==> src/rtl/control_sequencer_if.sv <==
// Handshake-free bundle between the instruction register/ALU and the control sequencer.
// The sequencer side uses the slave modport; whatever drives instr and the ALU flags uses master.
interface control_sequencer_if #(
  parameter int unsigned DataBits = 8
);
  logic [DataBits-1:0] instr;
  logic                carry_flag;
  logic                zero_flag;
  logic [15:0]         ctrl;
  logic [2:0]          step;
  logic [1:0]          flags;
  logic                halted;

  modport master (
    output instr, carry_flag, zero_flag,
    input  ctrl, step, flags, halted
  );

  modport slave (
    input  instr, carry_flag, zero_flag,
    output ctrl, step, flags, halted
  );
endinterface

==> src/rtl/control_sequencer.sv <==
// Microcoded control unit for the 8-bit computer: T-state counter, opcode decode,
// control word generation, ALU flag capture and halt latch.
module control_sequencer #(
  parameter int unsigned DataBits = 8
) (
  input  logic                 clk,
  input  logic                 rst_n,
  control_sequencer_if.slave   bus
);

  localparam int unsigned OpLsb = DataBits - 4;

  localparam logic [2:0] T0 = 3'd0;
  localparam logic [2:0] T1 = 3'd1;
  localparam logic [2:0] T2 = 3'd2;
  localparam logic [2:0] T3 = 3'd3;
  localparam logic [2:0] T4 = 3'd4;

  localparam logic [3:0] OpNop = 4'h0;
  localparam logic [3:0] OpLda = 4'h1;
  localparam logic [3:0] OpAdd = 4'h2;
  localparam logic [3:0] OpSub = 4'h3;
  localparam logic [3:0] OpSta = 4'h4;
  localparam logic [3:0] OpLdi = 4'h5;
  localparam logic [3:0] OpJmp = 4'h6;
  localparam logic [3:0] OpJc  = 4'h7;
  localparam logic [3:0] OpJz  = 4'h8;
  localparam logic [3:0] OpOut = 4'hE;
  localparam logic [3:0] OpHlt = 4'hF;

  // Control word bits, MSB first: hlt mi ri ro io ii ai ao eo su bi oi ce co j fi
  localparam logic [15:0] CwHlt = 16'h8000;
  localparam logic [15:0] CwMi  = 16'h4000;
  localparam logic [15:0] CwRi  = 16'h2000;
  localparam logic [15:0] CwRo  = 16'h1000;
  localparam logic [15:0] CwIo  = 16'h0800;
  localparam logic [15:0] CwIi  = 16'h0400;
  localparam logic [15:0] CwAi  = 16'h0200;
  localparam logic [15:0] CwAo  = 16'h0100;
  localparam logic [15:0] CwEo  = 16'h0080;
  localparam logic [15:0] CwSu  = 16'h0040;
  localparam logic [15:0] CwBi  = 16'h0020;
  localparam logic [15:0] CwOi  = 16'h0010;
  localparam logic [15:0] CwCe  = 16'h0008;
  localparam logic [15:0] CwCo  = 16'h0004;
  localparam logic [15:0] CwJ   = 16'h0002;
  localparam logic [15:0] CwFi  = 16'h0001;

  logic [2:0]  step_q, step_d;
  logic [1:0]  flags_q, flags_d;
  logic        halted_q, halted_d;
  logic [15:0] ctrl_c;
  logic [2:0]  last_step_c;
  logic [3:0]  opcode;
  logic        unused_instr_bits;

  assign opcode            = bus.instr[DataBits-1:OpLsb];
  assign unused_instr_bits = ^bus.instr[OpLsb-1:0];

  // Control word decode; held at zero during reset, only hlt once halted.
  always_comb begin
    ctrl_c = '0;
    if (!rst_n) begin
      ctrl_c = '0;
    end else if (halted_q) begin
      ctrl_c = CwHlt;
    end else begin
      unique case (step_q)
        T0: ctrl_c = CwCo | CwMi;
        T1: ctrl_c = CwRo | CwIi | CwCe;
        T2: begin
          case (opcode)
            OpLda, OpAdd, OpSub, OpSta: ctrl_c = CwIo | CwMi;
            OpLdi: ctrl_c = CwIo | CwAi;
            OpJmp: ctrl_c = CwIo | CwJ;
            OpJc:  ctrl_c = flags_q[1] ? (CwIo | CwJ) : 16'h0000;
            OpJz:  ctrl_c = flags_q[0] ? (CwIo | CwJ) : 16'h0000;
            OpOut: ctrl_c = CwAo | CwOi;
            OpHlt: ctrl_c = CwHlt;
            default: ctrl_c = '0;
          endcase
        end
        T3: begin
          case (opcode)
            OpLda:        ctrl_c = CwRo | CwAi;
            OpAdd, OpSub: ctrl_c = CwRo | CwBi;
            OpSta:        ctrl_c = CwAo | CwRi;
            default:      ctrl_c = '0;
          endcase
        end
        T4: begin
          case (opcode)
            OpAdd:   ctrl_c = CwEo | CwAi | CwFi;
            OpSub:   ctrl_c = CwEo | CwAi | CwSu | CwFi;
            default: ctrl_c = '0;
          endcase
        end
        default: ctrl_c = '0;
      endcase
    end
  end

  // Final T-state of each instruction; unlisted opcodes behave as NOP.
  always_comb begin
    last_step_c = T1;
    case (opcode)
      OpLda, OpSta:                       last_step_c = T3;
      OpAdd, OpSub:                       last_step_c = T4;
      OpLdi, OpJmp, OpJc, OpJz, OpOut,
      OpHlt:                              last_step_c = T2;
      default:                            last_step_c = T1;
    endcase
  end

  // Next-state: step advance/wrap, flag capture on fi, halt latch.
  always_comb begin
    step_d   = step_q;
    flags_d  = flags_q;
    halted_d = halted_q;
    if (!halted_q) begin
      if (step_q == T2 && opcode == OpHlt) begin
        halted_d = 1'b1;
      end else if (step_q >= last_step_c) begin
        step_d = T0;
      end else begin
        step_d = step_q + 3'd1;
      end
      if (ctrl_c[0]) begin
        flags_d = {bus.carry_flag, bus.zero_flag};
      end
    end
  end

  always_ff @(posedge clk or negedge rst_n) begin
    if (!rst_n) begin
      step_q   <= T0;
      flags_q  <= 2'b00;
      halted_q <= 1'b0;
    end else begin
      step_q   <= step_d;
      flags_q  <= flags_d;
      halted_q <= halted_d;
    end
  end

  assign bus.ctrl   = ctrl_c;
  assign bus.step   = step_q;
  assign bus.flags  = flags_q;
  assign bus.halted = halted_q;

endmodule

==> src/flat_wrapper.sv <==
// flat-port wrapper written by rule: the top's interface ports become plain ports
module control_sequencer_flat 
#(
  parameter int unsigned DataBits = 8
)
  (clk, rst_n, bus_instr, bus_carry_flag, bus_zero_flag, bus_ctrl, bus_step, bus_flags, bus_halted);
  control_sequencer_if #(.DataBits(DataBits)) bus_i ();
  input  logic clk;
  input  logic rst_n;
  input wire logic [$bits(bus_i.instr)-1:0] bus_instr;
  input wire logic [$bits(bus_i.carry_flag)-1:0] bus_carry_flag;
  input wire logic [$bits(bus_i.zero_flag)-1:0] bus_zero_flag;
  output wire logic [$bits(bus_i.ctrl)-1:0] bus_ctrl;
  output wire logic [$bits(bus_i.step)-1:0] bus_step;
  output wire logic [$bits(bus_i.flags)-1:0] bus_flags;
  output wire logic [$bits(bus_i.halted)-1:0] bus_halted;
  assign bus_i.instr = bus_instr;
  assign bus_i.carry_flag = bus_carry_flag;
  assign bus_i.zero_flag = bus_zero_flag;
  assign bus_ctrl = bus_i.ctrl;
  assign bus_step = bus_i.step;
  assign bus_flags = bus_i.flags;
  assign bus_halted = bus_i.halted;
  control_sequencer #(.DataBits(DataBits)) u_core (.clk(clk), .rst_n(rst_n), .bus(bus_i));
endmodule
==> config.mk <==
export PLATFORM = asap7
export DESIGN_NAME = control_sequencer_flat
export DESIGN_NICKNAME = d
export VERILOG_FILES = /design/src/rtl/control_sequencer_if.sv /design/src/rtl/control_sequencer.sv /design/src/flat_wrapper.sv
export SDC_FILE = /design/constraint.sdc
export NUM_CORES = 1
export LEC_CHECK = 0
export BUFFER_PORTS_ARGS = -buffer_cell BUFx2_ASAP7_75t_R
export CAP_MARGIN = 20
export CORE_MARGIN = 1.2
export CORE_UTILIZATION = 48
export CORNER = TC
export DETAILED_ROUTE_END_ITERATION = 7
export MAX_ROUTING_LAYER = M5
export PLACE_DENSITY = 0.81
export SLEW_MARGIN = 0
export SYNTH_ARGS = -nofsm -noshare
export SYNTH_HDL_FRONTEND = slang
export SYNTH_SLANG_ARGS = --single-unit
==> constraint.sdc <==
# times in ps, capacitances in fF
create_clock -name clk -period 250 [get_ports clk]
set_input_delay 37.5 -clock clk [delete_from_list [all_inputs] [get_ports clk]]
set_output_delay 37.5 -clock clk [all_outputs]
set_load 5 [all_outputs]
==> metrics, run 1 <==
vias in the first global route between 900 and 1000; Hold Path Class input port to async pin; Port Buffer Count 29; CP cell instances BUFx6f -> INVx8 -> AND4x2 -> AND5x2 -> AO21x2 -> BUFx6f; share of layout cells above drive strength 1 0.5735; RSZ-0062 raised after global routing yes; Core Util, Final 0.7989; R2R Path Start u_core.bus.step[1]; final-layout fill cell count ~100; Netlist cell types 32; H-tree Lvls 1; failing checks setup timing; synth top area cells DFFASRHQNx1 (23%), AND3x1 (5.3%), AOI21x1 (4.7%), AND2x2 (4.4%), AO21x1 (4.4%); leakage approximately 17 nW; drt wl/cell ~1.6 um; Area after DPL 13.54 um^2; Syn Area/Cell 0.1166 um^2; Synth Register Bits 6; # IOs 34; Post-Layout Cell Count ~170; sequential area share after synthesis 0.2294; Max Buffers Root-to-Sink 2; fin crit period around 280 ps; 1st-iter DRT viols 11; Slew Viols, Final 0; Pwr Density around 17000 nW/um^2; cell mode on critical path BUFx6f; Worst Path Arrival 242 ps; CTS Root Cell BUFx2; outcome finished with violations; CTS Buf Count 3; Setup Crit Path Kind register to primary output; Routed WL between 200 and 300 um; VDD IR max 8289 uV; worst r2r path cells 6; Cell Rows 16; CTS Hold Bufs 0; Starting Density 0.5120; final setup skew 2.161 ps; fin area ~15 um^2; Synth Instances 85; worst slew pin tran approximately 65 ps; Final nets 150; first-pass GRT wire length 442 um; Die H a little under 7 um; overall routing resource usage 0.09378; drt first pass iters 2; GP Congestion 0.4922; Max FO, Critical Path 6; Core Footprint roughly 19 um^2; element type at the critical path start register; final worst slack -29.55 ps; post-synth top area share 0.2294; hpwl dp a little under 200 um; Critical Path Sink Type primary output; critical path startpoint u_core.bus.step[0]; Fmax roughly 3600 MHz; ant diodes 0; max cap viols 0; Final setup viols 16; vias per inst roughly 6; max_slew headroom 0.7983; area delta synth->final 56.04%; RR Endpoint u_core.bus.flags[0]; R2R setup slack roughly 5.3 ps; grt ovf 0; DRC 0; crit path to bus_ctrl[8]; Synth Warn # 1; Clk pin slew, worst setup/hold paths between 10 and 15 ps; die area just under 50 um^2; ANT nets after route 0; Yosys top cell by area DFFASRHQNx1; Synth Cell Area between 9 and 10 um^2; Inst Count DP 156; Critical Path Max Stage Delay approximately 59 ps; worst-skew pair later-pin latency approximately 36 ps; CTS tree done; Crit-path slowest cell DFFASRHQNx1; Final Hold Viols 0; Tcrit/Tclk final 1.118; worst path required time about 210 ps; Die Wd approximately 6.9 um; Vias ~1000; largest net degree at the start of global routing 12; CTS sink count 6
-- how the worst min path moves through the flow --
| stage | from | endpoint | slack, ps | depth (start not counted) |
|---|---|---|---|---|
| CTS | rst_n | u_core.bus.step[2] | 18 | 2 |
| global route | rst_n | u_core.bus.step[2] | 18 | 2 |
| global placement | rst_n | u_core.bus.step[2] | 58 | 2 |
| floorplan | rst_n | u_core.bus.flags[0] | 16 | 0 |
| finish | rst_n | u_core.bus.step[2] | 18 | 2 |
| detailed placement | rst_n | u_core.bus.step[2] | 58 | 2 |
-- sequential cells by signal (all words and copies together), names as in the netlist --
signal and flops:
u_core.bus.step 3, u_core.bus.halted 1, u_core.bus.flags 2
-- critical path: cells and delay by family (launching register included) --
| kind | cells | cell delay (ps) |
|---|---|---|
| buf+inv | 3 | 54 |
| simple gates | 2 | 72 |
| flops | 1 | 59 |
| compound gates | 1 | 19 |
-- layer usage --
metal,routed length [um],GRT usage,share of wire,vias up
M7,0,-,0,-
M6,0,-,0,0
M5,13,0.03223,0.049,0
M4,21,0.02207,0.078,21
M3,139,0.1535,0.52,78
M2,94,0.1413,0.35,540
M1,-,-,-,395
-- cells in the final DEF, fill, tap and decap left out, drive strengths merged --
master and n:
DFFASRHQN 6, AOI211 1, OR2 1, INV 13, OAI21 1, OR4 3, AND4 5, AND3 6
TIEHI 6, AND2 5, NOR2 5, AO32 1, OA211 2, NAND2 2, AO21 8, OR3 2
OR5 1, AO221 1, OA21 4, AND5 3, AO22 1, AOI21 4, BUF 55
-- power by group --
group | internal, mW | switching [mW] | total [mW]
logic | 0.0974 | 0.0994 | 0.197
clock network | 0.0121 | 0.00987 | 0.0220
registers | 0.0348 | 0.00708 | 0.0418
-- cell type report --
class	count	area, um^2	area share
Multi-Input combinational cell	56	5.949	0.3845
Timing Repair Buffer	52	5.088	0.3289
Sequential cell	6	2.274	0.1470
Tap cell	32	0.9331	0.06032
Inverter	13	0.7436	0.04807
Tie cell	6	0.2624	0.01697
Clock buffer	3	0.2187	0.01414
-- cells by family after synthesis --
family,count (synthesis),share of synthesized area
other,1,0.004412
buffers and inverters,22,0.1721
AOI/OAI and AO/OA,23,0.2559
and+or+nand+nor,33,0.3382
DFF,6,0.2294
-- cells in the mapped netlist (all sizes together) --
library cell and instances:
AND2 5, OR2 1, OA21 4, AOI211 1, OR5 1, AND4 5, AO21 8, AOI21 4
OR4 3, NOR2 5, AND5 3, NAND2 2, OA211 2, AO22 1, OAI21 1, INV 13
AND3 6, OR3 2, TIEHI 1, AO32 1, DFFASRHQN 6, BUF 9, AO221 1
-- stage by stage --
step	total power [mW]	hold WS, ps	setup TNS (ps)	setup WS [ps]
after floorplan	0.1641	16.34	-3.576	-3.576
after global placement	0.2000	57.62	-0.1399	-0.1399
after CTS	0.2566	17.72	-323.3	-28.73
after global routing	0.2697	18.35	-468.9	-35.84
final	0.2607	18.28	-361.9	-29.55
after detailed placement	0.2016	58.09	-1.066	-1.066
-- timing repair --
item	in CTS	in global routing
setup buffers	9	0
endpoints found under the setup margin	16	18
pin swaps	4	4
gates cloned	0	0
gates resized for setup	35	4
(Power assumes the default switching activity.)
==> run 2: changes to the inputs <==
--- a/config.mk
+++ b/config.mk
@@ -8,11 +8,12 @@
 export BUFFER_PORTS_ARGS = -buffer_cell BUFx2_ASAP7_75t_R
 export CAP_MARGIN = 20
 export CORE_MARGIN = 1.2
-export CORE_UTILIZATION = 48
+export CORE_UTILIZATION = 50
 export CORNER = TC
+export CTS_BUF_LIST = BUFx2_ASAP7_75t_R
 export DETAILED_ROUTE_END_ITERATION = 7
 export MAX_ROUTING_LAYER = M5
-export PLACE_DENSITY = 0.81
+export PLACE_DENSITY = 0.84
 export SLEW_MARGIN = 0
 export SYNTH_ARGS = -nofsm -noshare
 export SYNTH_HDL_FRONTEND = slang
==> metrics, run 2 (synthesis gave the netlist of run 1 again) <==
outcome finished with violations; failing checks setup timing; CTS Hold Bufs 0; 1st-iter DRT viols 22; worst slew pin tran a little over 60 ps; drt first pass iters 3; Hold Path Class input port to async pin; max_slew headroom 0.8110; element type at the critical path start register; most common cell after layout, fill and taps aside BUFx3; die area 46.95 um^2; fin crit period around 280 ps; Critical Path Sink Type primary output; RSZ-0062 raised after global routing yes; hold_ws between 15 and 20 ps; CTS Buf Count 3; leakage ~17 nW; Cell Rows 15; ant diodes 0; Clk pin slew, worst setup/hold paths 15 ps; hpwl dp roughly 200 um; Reg power frac 0.155; final-layout fill cell count 73; Core Util, Final 0.8840; CTS sink count 6; GP Congestion roughly 0.51; first-pass GRT wire length 491 um; register area approximately 2.3 um^2; max cap viols 0; grt ovf 0; Power Total around 270 uW; Starting Density 0.5596; worst-skew pair later-pin latency 37 ps; DRC 0; final setup skew 3.245 ps; Die H between 6 and 7 um; most frequent cells in the layout BUFx3 (28), BUFx2 (16), BUFx6f (13), INVx1 (8); max reg flops 3; Max Buffers Root-to-Sink 2; Routed WL roughly 300 um; Port Buffer Count 29; Pwr Density between 15000 and 20000 nW/um^2; overall routing resource usage 0.1036; Core Footprint approximately 18 um^2; drt wl/cell 1.774 um; largest net degree at the start of global routing 12; # IOs 34; Max FO, Critical Path 5; multi-input logic area around 6.0 um^2; Tcrit/Tclk final 1.126; Final nets roughly 150; Setup Crit Path Kind register to primary output; Worst Path Arrival approximately 240 ps; NetSw approximately 120 uW; vias per inst between 6 and 7; CTS Root Cell BUFx2; Die Wd between 6 and 7 um; Slew Viols, Final 0; H-tree Lvls 1; Final Hold Viols 0; VDD IR max around 8800 uV; CTS tree done; Vias about 1000; share of layout cells above drive strength 1 0.5870; switch share 0.4457; Fmax 3551 MHz; worst path required time between 200 and 250 ps; final worst slack -31.62 ps; Logic pwr share 0.759; area delta synth->final 57.95%; Int Pwr approximately 150 uW; Clock Power Share 0.085; vias in the first global route 1029; Final setup viols 15; ANT nets after route 0
## run 2: worst paths after layout
| path | from | endpoint | slack [ps] | depth (start not counted) |
|---|---|---|---|---|
| min in group clk | bus_carry_flag | u_core.bus.flags[1] | 27 | 2 |
| max reg2reg | u_core.bus.step[0] | u_core.bus.flags[0] | 8 | 7 |
| min reg2reg | u_core.bus.flags[1] | u_core.bus.flags[1] | 85 | 2 |
| max in group asynchronous | rst_n | u_core.bus.flags[1] | 215 | 2 |
| max | u_core.bus.step[0] | bus_ctrl[8] | -32 | 6 |
| min | rst_n | u_core.bus.step[0] | 16 | 2 |
## run 2: cell type report
type | instances | share of cell area
Clock buffer | 3 | 0.01397
Inverter | 13 | 0.04655
Multi-Input combinational cell | 56 | 0.3836
Sequential cell | 6 | 0.1453
Tap cell | 30 | 0.05587
Tie cell | 6 | 0.01676
Timing Repair Buffer | 54 | 0.3380
## run 2: critical path, cell delays in order (launching register included)
cell         delay [ps]
DFFASRHQNx1          60
BUFx6f               26
INVx8                 8
AND4x2               38
AND5x2               35
AO21x2               19
BUFx6f               19
## run 2: repair_timing
item,4_1_cts,5_1_grt
setup buffers,11,0
pin swaps,6,2
gates resized for setup,36,2
cloned,0,0
setup endpoints to repair,16,18
## run 2: metal layers
metal  track usage  routed length [um]  vias to the layer above
M1               -                   -                      399
M4         0.02397                  28                       16
M2          0.1630                 105                      554
M5         0.02283                  12                        0
M7               -                   0                        -
M6               -                   0                        0
M3          0.1732                 152                       80
## run 2: power groups by stage
stage	clock network, mW	logic [mW]	registers, mW
finish	0.0227	0.202	0.0412
global placement	0	0.150	0.0453
floorplan	0	0.125	0.0396
global route	0.0235	0.209	0.0417
CTS	0.0219	0.198	0.0410
detailed placement	0	0.152	0.0456
## run 2: per-stage QoR
step / setup TNS [ps] / cells / setup WS [ps] / area [um^2]
2_1_floorplan: -3.576 / 90 / -3.576 / 10.10
3_3_place_gp: 0 / 154 / 3.315 / 13.43
3_5_place_dp: 0 / 154 / 1.322 / 13.43
4_1_cts: -298.7 / 168 / -28.31 / 15.62
5_1_grt: -430.6 / 168 / -37.50 / 15.66
6_report: -334.6 / 168 / -31.62 / 15.66
